## config.mk

```make
export PLATFORM = ihp-sg13g2
export DESIGN_NAME = sextium_io_port
export DESIGN_NICKNAME = d
export VERILOG_FILES = /design/src/rtl/sextium_io_port.sv
export SDC_FILE = /design/constraint.sdc
export NUM_CORES = 1
export LEC_CHECK = 0
export BUFFER_PORTS_ARGS = -buffer_cell sg13g2_buf_1
export CORE_ASPECT_RATIO = 0.6
export CORE_MARGIN = 35
export CORE_UTILIZATION = 60
export DETAILED_ROUTE_END_ITERATION = 7
export PLACE_DENSITY = 0.82
export SETUP_SLACK_MARGIN = 0.5
export SLEW_MARGIN = 40
export SYNTH_ARGS = -nofsm -noshare
export SYNTH_HDL_FRONTEND = slang
export SYNTH_SLANG_ARGS = --single-unit
```

## constraint.sdc

```tcl
create_clock -name clock -period 1.35 [get_ports clock]
set_input_delay 0.27 -clock clock [delete_from_list [all_inputs] [get_ports clock]]
set_output_delay 0.27 -clock clock [all_outputs]
set_load 0.05 [all_outputs]
```

## src/rtl/sextium_io_port.sv

```systemverilog
// Responder end of the Sextium core IO bus: acknowledges core reads/writes and
// buffers words through TX/RX FIFOs exposed as valid/ready streams.
module sextium_io_port #(
  parameter int unsigned WIDTH      = 16,
  parameter int unsigned DEPTH_LOG2 = 3
) (
  input  logic                  clock,
  input  logic                  reset,
  input  logic                  io_read,
  input  logic                  io_write,
  input  logic [WIDTH-1:0]      io_bus_in,
  output logic [WIDTH-1:0]      io_bus_out,
  output logic                  ioack,
  output logic [WIDTH-1:0]      tx_data,
  output logic                  tx_valid,
  input  logic                  tx_ready,
  input  logic [WIDTH-1:0]      rx_data,
  input  logic                  rx_valid,
  output logic                  rx_ready,
  output logic [DEPTH_LOG2:0]   tx_count,
  output logic [DEPTH_LOG2:0]   rx_count
);

  localparam int unsigned DEPTH = 1 << DEPTH_LOG2;
  localparam logic [DEPTH_LOG2:0] FULL = (DEPTH_LOG2 + 1)'(DEPTH);

  localparam logic [1:0] IDLE    = 2'd0;
  localparam logic [1:0] ACK     = 2'd1;
  localparam logic [1:0] RELEASE = 2'd2;

  logic [1:0] state, state_next;

  logic [WIDTH-1:0]      tx_mem [DEPTH];
  logic [DEPTH_LOG2-1:0] tx_wr_ptr, tx_rd_ptr;
  logic [WIDTH-1:0]      rx_mem [DEPTH];
  logic [DEPTH_LOG2-1:0] rx_wr_ptr, rx_rd_ptr;

  logic tx_push, tx_pop, rx_push, rx_pop;
  logic tx_not_full, rx_not_empty;

  // Flags come straight from the count flops, so a full FIFO popped this
  // cycle still refuses the push until the next cycle.
  assign tx_not_full  = (tx_count != FULL);
  assign rx_not_empty = (rx_count != '0);

  assign tx_valid = (tx_count != '0);
  assign tx_data  = tx_mem[tx_rd_ptr];
  assign rx_ready = (rx_count != FULL);

  assign tx_pop  = tx_valid & tx_ready;
  assign rx_push = rx_valid & rx_ready;

  assign ioack = (state == ACK);

  always_comb begin
    state_next = state;
    tx_push    = 1'b0;
    rx_pop     = 1'b0;
    case (state)
      IDLE: begin
        if (io_write && !io_read && tx_not_full) begin
          tx_push    = 1'b1;
          state_next = ACK;
        end else if (io_read && !io_write && rx_not_empty) begin
          rx_pop     = 1'b1;
          state_next = ACK;
        end
      end
      ACK:     state_next = RELEASE;
      RELEASE: if (!io_read && !io_write) state_next = IDLE;
      default: state_next = IDLE;
    endcase
  end

  always_ff @(posedge clock or negedge reset) begin
    if (!reset) begin
      state      <= IDLE;
      io_bus_out <= '0;
    end else begin
      state <= state_next;
      if (rx_pop) io_bus_out <= rx_mem[rx_rd_ptr];
    end
  end

  always_ff @(posedge clock or negedge reset) begin
    if (!reset) begin
      tx_wr_ptr <= '0;
      tx_rd_ptr <= '0;
      tx_count  <= '0;
    end else begin
      if (tx_push) tx_wr_ptr <= tx_wr_ptr + 1'b1;
      if (tx_pop)  tx_rd_ptr <= tx_rd_ptr + 1'b1;
      case ({tx_push, tx_pop})
        2'b10:   tx_count <= tx_count + 1'b1;
        2'b01:   tx_count <= tx_count - 1'b1;
        default: ;
      endcase
    end
  end

  always_ff @(posedge clock) begin
    if (tx_push) tx_mem[tx_wr_ptr] <= io_bus_in;
  end

  always_ff @(posedge clock or negedge reset) begin
    if (!reset) begin
      rx_wr_ptr <= '0;
      rx_rd_ptr <= '0;
      rx_count  <= '0;
    end else begin
      if (rx_push) rx_wr_ptr <= rx_wr_ptr + 1'b1;
      if (rx_pop)  rx_rd_ptr <= rx_rd_ptr + 1'b1;
      case ({rx_push, rx_pop})
        2'b10:   rx_count <= rx_count + 1'b1;
        2'b01:   rx_count <= rx_count - 1'b1;
        default: ;
      endcase
    end
  end

  always_ff @(posedge clock) begin
    if (rx_push) rx_mem[rx_wr_ptr] <= rx_data;
  end

endmodule

```

# Yosys cells after proc, flatten, opt, wreduce, memory -nomap -nowiden
# Memory sizes are Yosys's and may differ from the RTL's. A register that Yosys moved wholly into a read port is not among the register bits.
# Cells that the tools add are included.
dict set report classes {
  addsub 8
  eq_ne 10
  n_mux 15
  bitwise 2
  n_reduce_logical 14
}
# operator n
set op_table {}
lappend op_table {{$pmux 4 s2} 2}
lappend op_table {{$add 3x1->3 const B} 4}
lappend op_table {{$mux 1} 9}
lappend op_table {{$add 4x1->4 const B} 2}
lappend op_table {{$ne 4x4->1 const B} 2}
lappend op_table {{$reduce_bool 4->1} 2}
lappend op_table {{$sub 4x1->4 const B} 2}
lappend op_table {{$eq 2x1->1 const B} 3}
lappend op_table {{$eq 2x2->1 const B} 3}
lappend op_table {{$mux 2} 3}
lappend op_table {{$pmux 2 s3} 1}
lappend op_table {{$logic_and 1x1->1} 5}
lappend op_table {{$reduce_bool 2->1} 2}
lappend op_table {{$logic_not 1->1} 3}
lappend op_table {{$ne 3x3->1 const B} 1}
lappend op_table {{$and 1x1->1} 2}
lappend op_table {{$logic_not 2->1} 1}
lappend op_table {{$ne 2x2->1 const B} 1}
lappend op_table {{$reduce_and 2->1} 1}
dict set report totals {
  regBits 22
  mem_bits_rw 256
  word_cells 58
  memories 2
}
# memory words word_bits rd rd_clocked_by_memory_dff write_ports line
set memory_table {}
lappend memory_table {rx_mem 8 16 1 1 1 35} ;# logic [WIDTH-1:0] rx_mem [DEPTH];
lappend memory_table {tx_mem 8 16 1 0 1 33} ;# logic [WIDTH-1:0] tx_mem [DEPTH];

# Depth between registers and ports, before layout
# Gate-level depths: netlist of run 1.
dict set report depth {
  depth_word 8
  ltp_mapped 8
  mapped_depth_nobuf 4
}

# Least setup slack after synthesis of run 1
# Ideal clock, no wire load.
dict set report synth_timing {
  path_kind {flip-flop to output port}
  from {register tx_rd_ptr[0]}
  to {output tx_data[0]}
  arrival_ns 1.060
  t_required_ns 1.080
  slack_ns 0.020
  path_stages_with_launch 5
  path_buffers 2
  path_cell_list {dfrbpq_1 buf_2 buf_2 mux4_1 mux2_1}
}
dict set report synth_via {
  elab_chain_len 1
}
# element line
set synth_rtl {}
lappend synth_rtl {{start, declared} 34} ;# logic [DEPTH_LOG2-1:0] tx_wr_ptr, tx_rd_ptr;
lappend synth_rtl {{start signal, assigned} 92} ;# if (tx_pop) tx_rd_ptr <= tx_rd_ptr + 1'b1;
lappend synth_rtl {{$mem_v2 8x16} -}
lappend synth_rtl {{end, declared} 14} ;# output logic [WIDTH-1:0] tx_data,
# No other way between the ends.

# Final worst setup path of run 1
# Same ends and word-level chain as after synthesis.

==> results of run 1 <==
sequential cells by signal, indices dropped and copies added, names as in the netlist:
signal,count
rx_rd_ptr,3
rx_count,4
state,2
tx_count,4
tx_rd_ptr,3
tx_wr_ptr,3
rx_mem,128
io_bus_out,16
tx_mem,128
rx_wr_ptr,3
timing repair:
item	in CTS	in global routing
gates resized for setup	247	158
hold buffers	0	0
setup endpoints to repair	332	335
pin swaps	27	32
hold endpoints to repair	0	0
setup buffers	75	36
final cells by class:
type,instances,area [sq um],area share
Sequential cell,294,14500,0.422
Inverter,13,81.6,0.00238
Tie cell,256,1860,0.0543
Clock buffer,49,2030,0.0592
Timing Repair Buffer,316,6310,0.184
Clock inverter,1,7.26,0.000212
Multi-Input combinational cell,514,9500,0.277
power by group through the flow:
stage	Clock, W	Combinational, W	Sequential (W)
4_1_cts	0.00734	0.0136	0.0191
2_1_floorplan	0	0.00877	0.0189
6_report	0.00738	0.0153	0.0193
3_3_place_gp	0	0.0116	0.0190
5_1_grt	0.00767	0.0161	0.0196
3_5_place_dp	0	0.0118	0.0191
per-layer routing:
metal | share of wire | up-vias | track usage
Metal3 | 0.45 | 149 | 0.138
Metal5 | 0 | - | 0
Metal4 | 0.021 | 0 | 0.000390
Metal1 | - | 4435 | -
Metal2 | 0.53 | 4204 | 0.175
logic make-up after synthesis:
logic type | synth area share
AOI/OAI and AO/OA | 0.0198
DFF | 0.578
xor gates and xnor gates | 0.00815
other | 0.000291
muxes | 0.300
and+or+nand+nor | 0.0411
buffers and inverters | 0.0532
stage by stage:
stage          hold WS (ps)  instances  TNS, ps  setup slack [ps]   util
6_report                253       1443    -1750              -126  0.840
5_1_grt                 241       1443    -3190              -211  0.840
4_1_cts                 226       1407    -2190              -167  0.799
3_5_place_dp            293       1282    -2290              -127  0.688
3_3_place_gp            290       1281    -1830             -46.1  0.688
2_1_floorplan           280       1183        0               143      -
synthesized netlist by cell type, types with 2 or more instances:
cell,n,area [sq um]
a21oi_1,40,363
nor4_1,6,65.3
mux2_1,277,5030
and2_1,4,36.3
nand3_1,9,81.6
nor2_2,2,21.8
buf_8,20,472
buf_2,20,181
a21o_1,2,25.4
buf_4,17,247
nand2b_1,5,45.4
a221oi_1,3,43.5
o21ai_1,4,36.3
nor3_1,5,45.4
xor2_1,2,29.0
xnor2_1,12,174
mux4_1,64,2440
nor4_2,2,43.5
nand4_1,12,131
or4_1,3,43.5
inv_1,13,70.8
nor2b_1,22,200
nand2_1,7,50.8
nor2_1,25,181
dfrbpq_1,294,14400
buf_1,49,356
worst paths after layout:
path | cells after the start | from | end
worst min register to register | 1 | tx_wr_ptr[2]$_DFFE_PN0P_ | tx_wr_ptr[2]$_DFFE_PN0P_
worst max-delay path | 5 | tx_rd_ptr[0]$_DFFE_PN0P_ | tx_data[0]
worst max register to register | 15 | tx_count[3]$_DFFE_PN0P_ | tx_count[2]$_DFFE_PN0P_
worst min-delay path | 2 | rx_data[7] | rx_mem[4][7]$_DFFE_PP_
max in group asynchronous | 2 | reset | io_bus_out[12]$_DFFE_PN0P_
min in group asynchronous | 1 | reset | io_bus_out[2]$_DFFE_PN0P_
==> summary.md, run 1 <==
| Metric | Value |
|---|---|
| Status | finished with violations |
| Failing checks | setup timing |
| First-pass GRT wire length | 69.8 mm |
| Tapcells inserted | 0 |
| WL final | 50.8 mm |
| Fillers | 1,164 |
| CP bufs+invs | 3 |
| Slew @ Worst Pin | 331 ps |
| NetSw | 0.0103 W |
| Pwr Total | 0.0420 W |
| Proportion of layout cells with a drive suffix above 1 | 0.255 |
| Sequential share of the synthesized area | 0.578 |
| Starting density of the core | 0.611 |
| Metal3 WL | 22.9 mm |
| Clock power frac | 0.176 |
| Peak supply drop | 15.4 mV |
| WL/cell | 35.2 um |
| Slew headroom | 0.868 |
| WL Metal2 | 26.8 mm |
| Cell Chain, Critical Path | buf_16, buf_16, mux4_1, mux2_2, buf_8 |
| Syn Std Cell Area | 24,900 sq um |
| Worst min path class | input port to register |
| Setup-failing EPs final | 17 |
| Final net count | 1,479 |
| H-tree levels | 3 |
| Slew Limit Fails | 0 |
| GPL Wtd Cong | 0.493 |
| Max-cap viol count | 0 |
| GRT Overall Usage | 0.0774 |
| Final antenna-violating net count | 0 |
| Initial antenna violation count | 0 |
| Largest net degree at the start of global routing | 9 |
| Top_reg_cell synth | dfrbpq_1 |
| R2R Setup Slk | -70 ps |
| Placed Area | 28,000 sq um |
| Comb power frac | 0.365 |
| Area growth syn-to-layout | 37.4% |
| RSZ-0062 raised after global routing | yes |
| Final min period | 1480 ps |
| CP Capture Type | output port |
| CTS sink count | 294 |
| Metal4 WL | 1.07 mm |
| Crit path kind | register to output port |
| Commonest non-fill, non-tap cell in the layout | dfrbpq_1 |
| Global route total overflow | 0 |
| Pint | 0.0318 W |
| # DRC | 0 |
| Vias in the first global route | 9,398 |
| Cell family with most CP delay | multiplexers |
| TritonRoute pass-1 iters | 5 |
| Critical Path RT | 1080 ps |
| Synth unique cells | 35 |
| Clock-pin slew on the worst setup and hold paths | 30 ps |
| Core ar. | 40,800 sq um |
| Most frequent cells in the layout | dfrbpq_1, mux2_1, tiehi |
| Port Buffers | 80 |
| Max Fclk | 0.677 GHz |
| Average cell area after synthesis | 26.9 sq um |
| Cell Pwr Density | 1230 nW/um^2 |
| N_diodes | 0 |
| Max-fanout violation count | 0 |
| Synth Register Bits | 294 |
| Number of buffers created by CTS | 46 |
| Final instance area | 34,200 sq um |
| Die area | 75,900 sq um |
| Chip Height | 228 um |
| # IOs | 81 |
| Die X-Extent | 333 um |
| Pleak | 800 nW |
| Skew-Pair Late Insertion Delay | 310 ps |
| Hpwl dp | 31.4 mm |
| Avg Vias per Cell | 6.09 |
| Slowest-stage cell, CP | mux4_1 |
| DR iter-0 viols | 445 |
| Yosys warnings | 1 |
| Setup Skew | 7.63 ps |
| CTS Buffer Depth | 3 |
| Crit share post-route | 1.09 |
| Vias post-DR | 8,788 |
| Final hold vios | 0 |
| CP max FO | 8 |
| Switching part of the total | 0.244 |
| Post-synthesis instance total | 928 |
| Arr. time, crit path | 1210 ps |
| Num rows | 41 |
| CP peak stage delay | 240 ps |
| CP Launch Type | register |
| Clock root buffer master | buf_8 |
| CP dominant cell by count | buf_16 |
| Power share of the sequential group | 0.459 |
| CTS tree | done |
| Setup ws final | -126 ps |
Note: power is estimated with default switching activity, not from simulation.
==> run 2: changes to the inputs <==
- SETUP_SLACK_MARGIN: 0.5 -> 0.1
- SLEW_MARGIN: 40 -> 20
==> summary.md, run 2 (synthesized netlist as in run 1, its figures left out) <==
| Metric | Value |
|---|---|
| Cell Pwr Density | 1250 nW/um^2 (+1.7%) |
| Setup ws final | -107 ps (+19.3 ps) |
| Pre-CTS WS | -48.5 ps (+78.3 ps) |
| GPL Wtd Cong | 0.484 (-1.8%) |
| Initial antenna violation count | 0 (unchanged) |
| Power share of the sequential group | 0.492 (+0.033) |
| Largest net degree at the start of global routing | 9 (unchanged) |
| Comb power frac | 0.320 (-0.045) |
| # IOs | 81 (unchanged) |
| Metal4 WL | 1.20 mm (+13%) |
| Cts hold-fix bufs | 0 (unchanged) |
| CP max FO | 6 (-2) |
| Setup Skew | 7.02 ps (-0.611 ps) |
| WL/cell | 33.5 um (-4.8%) |
| Peak supply drop | 14.5 mV (-6.0%) |
| GRT Overall Usage | 0.0729 (-0.00444) |
| WL Metal2 | 23.5 mm (-12%) |
| Slew Limit Fails | 0 (unchanged) |
| Metal3 WL | 21.1 mm (-8.0%) |
| Slowest-stage cell, CP | mux4_1 |
| Max Fclk | 0.686 GHz (+1.3%) |
| CP Capture Type | output port |
| Avg Vias per Cell | 6.02 (-1.2%) |
| Final antenna-violating net count | 0 (unchanged) |
| NetSw | 0.00930 W (-9.3%) |
| Vias post-DR | 8,239 (-6.2%) |
| Number of buffers created by CTS | 46 (unchanged) |
| Die X-Extent | 333 um (unchanged) |
| CTS tree | done |
| Final instance area | 31,100 sq um (-9.2%) |
| Global route total overflow | 0 (unchanged) |
| Slew headroom | 0.857 (-0.0112) |
| Max-cap viol count | 0 (unchanged) |
| Critical Path RT | 1080 ps (about the same) |
| Crit share post-route | 1.08 (-0.0143) |
| CP peak stage delay | 240 ps (about the same) |
| Worst min path class | input port to register |
| Vias in the first global route | 9,031 (-3.9%) |
| Final net count | 1,405 (-5.0%) |
| Cell Chain, Critical Path | buf_16, buf_8, mux4_1, mux2_2, buf_8 |
| Tapcells inserted | 0 (unchanged) |
| CTS Buffer Depth | 3 (unchanged) |
| Core ar. | 40,800 sq um (unchanged) |
| Clock-pin slew on the worst setup and hold paths | 20 ps (about the same) |
| Commonest non-fill, non-tap cell in the layout | dfrbpq_1 |
| Max-fanout violation count | 0 (unchanged) |
| Proportion of layout cells with a drive suffix above 1 | 0.158 (-0.0972) |
| Area growth syn-to-layout | 24.8% |
| Clock power frac | 0.188 (+0.012) |
| Hpwl dp | 32.0 mm (+2.0%) |
| Port Buffers | 80 (unchanged) |
| Pleak | 899 nW (+12%) |
| Starting density of the core | 0.611 (unchanged) |
| Failing checks | setup timing |
| Pwr Total | 0.0388 W (-7.6%) |
| Final min period | 1460 ps (-19.3 ps) |
| N_diodes | 0 (unchanged) |
| Clock root buffer master | buf_8 |
| CP Launch Type | register |
| TritonRoute pass-1 iters | 4 (-1) |
| CTS sink count | 294 (unchanged) |
| Most frequent cells in the layout | dfrbpq_1, mux2_1, tiehi |
| Status | finished with violations |
| Arr. time, crit path | 1190 ps (-20 ps) |
| Slew @ Worst Pin | 359 ps (+28.1 ps) |
| Setup-failing EPs final | 16 (-1) |
| First-pass GRT wire length | 65.8 mm (-5.7%) |
| Skew-Pair Late Insertion Delay | 310 ps (about the same) |
| Final hold vios | 0 (unchanged) |
| Chip Height | 228 um (unchanged) |
| RSZ-0062 raised after global routing | yes |
| WL final | 45.9 mm (-9.7%) |
| # DRC | 0 (unchanged) |
| Die area | 75,900 sq um (unchanged) |
| Crit path kind | register to output port |
| Largest regs | rx_mem: 128 flops, tx_mem: 128 flops, io_bus_out: 16 flops |
| CP dominant cell by count | buf_8 |
| Switching part of the total | 0.239 (-0.00452) |
| Placed Area | 27,800 sq um (-1.0%) |
| Pint | 0.0295 W (-7.0%) |
| Final Core Density | 0.763 (-0.0770) |
| Num rows | 41 (unchanged) |
| DR iter-0 viols | 474 (+6.5%) |
| H-tree levels | 3 (unchanged) |
-- run 2: cell types whose count changed in the layout (fill, tap and decap cells not counted), sizes merged --
| cell | change |
|---|---|
| buf | -74 |
-- run 2: path summary, 6_finish.rpt --
| path | start | to | slack, ps | cells past startpoint |
|---|---|---|---|---|
| worst max register to register | state[1]$_DFFE_PN0P_ | tx_mem[4][13]$_DFFE_PP_ | 60 | 8 |
| min in group asynchronous | reset | io_bus_out[7]$_DFFE_PN0P_ | 320 | 1 |
| worst max-delay path | tx_rd_ptr[0]$_DFFE_PN0P_ | tx_data[12] | -110 | 5 |
| worst min-delay path | io_bus_in[0] | tx_mem[3][0]$_DFFE_PP_ | 260 | 2 |
| worst min register to register | io_bus_out[13]$_DFFE_PN0P_ | io_bus_out[13]$_DFFE_PN0P_ | 300 | 2 |
| max in group asynchronous | reset | rx_count[2]$_DFFE_PN0P_ | 800 | 3 |
-- run 2: metrics by stage --
step                setup TNS [ps]  hold slack (ps)  std cells
floorplan                        0              280       1183
detailed placement            -987              293       1274
global route                 -2720              246       1369
global placement             -96.9              291       1274
CTS                          -1960              235       1337
finish                       -1440              261       1369
-- run 2: critical path, delay by kind of cell (launching register included) --
kind,cells,cell delay (ps)
buf+inv,3,280
flops,1,200
mux,2,400
-- run 2: final cells by class --
cell class	count	area, sq um
fill	1421	9660
clock buffer	49	2030
sequential	294	14400
tie	256	1860
multi-input combinational	514	9250
inverter	13	76.2
timing repair buffer	242	3470
clock inverter	1	7.26
-- run 2: metal layers --
metal	share of wire	vias to the layer above	global-route usage
Metal5	0	-	0
Metal4	0.026	0	0.00100
Metal3	0.46	173	0.129
Metal2	0.51	3791	0.165
Metal1	-	4275	-
-- run 2: what timing repair did --
item / in CTS / in global routing
resized for setup: 41 / 79
setup endpoints to repair: 105 / 227
hold endpoints to repair: 0 / 0
setup buffers: 13 / 32
pin swaps: 8 / 14
-- run 2: power by group through the flow --
stage	clock network (W)	logic [W]	registers, W
final	0.00731	0.0124	0.0191
after global routing	0.00763	0.0132	0.0194
after CTS	0.00734	0.0120	0.0191
after detailed placement	0	0.0115	0.0191
after global placement	0	0.0113	0.0190
after floorplan	0	0.00833	0.0189
==> run 3: changes to the inputs <==
- BUFFER_PORTS_ARGS: -buffer_cell sg13g2_buf_1 -> not set
- CORE_UTILIZATION: 60 -> 65
- CTS_CLUSTER_DIAMETER: not set -> 80
- DONT_BUFFER_PORTS: not set -> 1
- PLACE_DENSITY: 0.82 -> 0.86
- clock period: 1.35 -> 1.69 ns (I/O delays scaled with it)
==> summary.md, run 3 (synthesized netlist as in run 1, its figures left out) <==
| Metric | Value |
|---|---|
| Status | finished, final reports clean |
| Die X-Extent | 323 um (-3.1%) |
| Clock-pin slew on the worst setup and hold paths | 20 ps (about the same) |
| Setup Skew | 15.2 ps (+8.16 ps) |
| Final net count | 1,282 (-8.8%) |
| Clock root buffer master | buf_8 |
| Starting density of the core | 0.670 (+0.0582) |
| Avg Vias per Cell | 6.13 (+1.9%) |
| Proportion of layout cells with a drive suffix above 1 | 0.0939 (-0.0639) |
| CTS sink count | 294 (unchanged) |
| Num rows | 39 (-4.9%) |
| Chip Height | 222 um (-2.7%) |
| Cell Chain, Critical Path | buf_8, buf_8, mux4_1, mux2_2, buf_8 |
| Vias post-DR | 7,643 (-7.2%) |
| CP max FO | 5 (-1) |
| GPL Wtd Cong | 0.483 (-0.21%) |
| Reg-to-Reg End | tx_mem[5][15]$_DFFE_PP_ |
| Layout Cells excl Fill | 1,246 (-9.0%) |
| RSZ-0062 raised after global routing | yes |
| TNS Setup | 0 ps (+1440 ps) |
| Crit path kind | register to output port |
| Area growth syn-to-layout | 16.1% |
| CTS tree | done |
| R2R Setup Slk | 210 ps (+150 ps) |
| Placed Area | 26,700 sq um (-3.8%) |
| Port Buffers | 0 (-100%) |
| Reg-to-reg critical path startpoint | state[1]$_DFFE_PN0P_ |
| WL/cell | 33.5 um (about the same) |
| TritonRoute pass-1 iters | 4 (unchanged) |
| Max-fanout violation count | 0 (unchanged) |
| Tapcells inserted | 0 (unchanged) |
| Initial antenna violation count | 0 (unchanged) |
| First-pass GRT wire length | 62.2 mm (-5.4%) |
| Cts hold-fix bufs | 0 (unchanged) |
| Crit share post-route | 0.919 |
| Pleak | 760 nW (-15%) |
| Final Core Density | 0.777 (+0.0142) |
| Vias in the first global route | 8,442 (-6.5%) |
| Critical Path RT | 1350 ps (+270 ps) |
| Largest regs | rx_mem: 128 flops, tx_mem: 128 flops, io_bus_out: 16 flops |
| # DRC | 0 (unchanged) |
| Final min period | 1550 ps |
| DR iter-0 viols | 279 (-41%) |
| Pwr Total | 0.0298 W (-23%) |
| Slew headroom | 0.794 (-0.0626) |
| Slew @ Worst Pin | 516 ps (+157 ps) |
| Number of buffers created by CTS | 46 (unchanged) |
| # IOs | 81 (unchanged) |
| Final hold vios | 0 (unchanged) |
| Die area | 71,600 sq um (-5.7%) |
| Commonest non-fill, non-tap cell in the layout | dfrbpq_1 |
| Skew-Pair Late Insertion Delay | 300 ps (about the same) |
| Cell Pwr Density | 1030 nW/um^2 (-17%) |
| Critical Path End | tx_data[3] |
| Hpwl dp | 30.9 mm (-3.6%) |
| GRT Overall Usage | 0.0740 (+0.00106) |
| CP dominant cell by count | buf_8 |
| Most frequent cells in the layout | dfrbpq_1, mux2_1, tiehi |
| CP peak stage delay | 220 ps (-20 ps) |
| Peak supply drop | 9.54 mV (-34%) |
| WL final | 41.7 mm (-9.1%) |
| N_diodes | 0 (unchanged) |
| Max-cap viol count | 0 (unchanged) |
| Slowest-stage cell, CP | dfrbpq_2 |
| Setup-failing EPs final | 0 (-16) |
| Core ar. | 37,200 sq um (-8.7%) |
| Worst reg2reg path depth | 7 (-1) |
| Critical Path Start | tx_rd_ptr[0]$_DFFE_PN0P_ |
| Slew Limit Fails | 0 (unchanged) |
| Final antenna-violating net count | 0 (unchanged) |
| Final instance area | 28,900 sq um (-7.0%) |
| Global route total overflow | 0 (unchanged) |
| CTS Buffer Depth | 3 (unchanged) |
| Worst min path class | input port to asynchronous set/reset pin |
| H-tree levels | 3 (unchanged) |
| CP Capture Type | output port |
| Largest net degree at the start of global routing | 39 (+30) |
| Max Fclk | 0.644 GHz |
| CP Launch Type | register |
| Placed Instances | 1,191 (-6.5%) |
| Arr. time, crit path | 1210 ps (+20 ps) |
[run 3: how the worst min path moves through the flow]
| stage | start | end | slack, ps |
|---|---|---|---|
| 2_1_floorplan | tx_wr_ptr[2]$_DFFE_PN0P_ | tx_wr_ptr[2]$_DFFE_PN0P_ | 280 |
| 3_3_place_gp | tx_wr_ptr[2]$_DFFE_PN0P_ | tx_wr_ptr[2]$_DFFE_PN0P_ | 300 |
| 5_1_grt | reset | io_bus_out[15]$_DFFE_PN0P_ | 130 |
| 6_report | reset | io_bus_out[2]$_DFFE_PN0P_ | 140 |
| 3_5_place_dp | tx_mem[1][7]$_DFFE_PP_ | tx_mem[1][7]$_DFFE_PP_ | 310 |
| 4_1_cts | reset | io_bus_out[15]$_DFFE_PN0P_ | 140 |
[run 3: final cells by class]
type                    count  area, sq um
multi-input cells         514         9190
clock inverters             1         7.26
tie cells                 256         1860
fillers                  1299         8290
flip-flops and latches    294        14400
repair buffers            119         1360
clock buffers              49         2030
inverters                  13         70.8
[run 3: critical path, delay by kind of cell (launching register included)]
| family | cells | cell delay, ps |
|---|---|---|
| buffers and inverters | 3 | 300 |
| DFF | 1 | 220 |
| muxes | 2 | 390 |
[run 3: routing by layer]
layer | vias to the layer above | GRT usage | wire length [um]
Metal2 | 3526 | 0.169 | 21500
Metal4 | 0 | 0 | 505
Metal1 | 4033 | - | -
Metal5 | - | 0 | 0
Metal3 | 84 | 0.131 | 19700
[run 3: where the power goes]
group | switching [W] | internal [W]
Combinational | 0.00335 | 0.00506
Clock | 0.00200 | 0.00382
Sequential | 0.00165 | 0.0139
[run 3: per-stage QoR]
step / worst slack (ps) / hold slack (ps)
2_1_floorplan: 292 / 280
3_3_place_gp: 193 / 299
3_5_place_dp: 196 / 310
4_1_cts: 85.8 / 138
5_1_grt: 61.8 / 130
6_report: 138 / 142
[run 3: timing repair]
item                       in CTS  in global routing
pin swaps                       0                  1
setup endpoints to repair      17                 24
setup buffers                   3                  2
resized for setup              18                 11
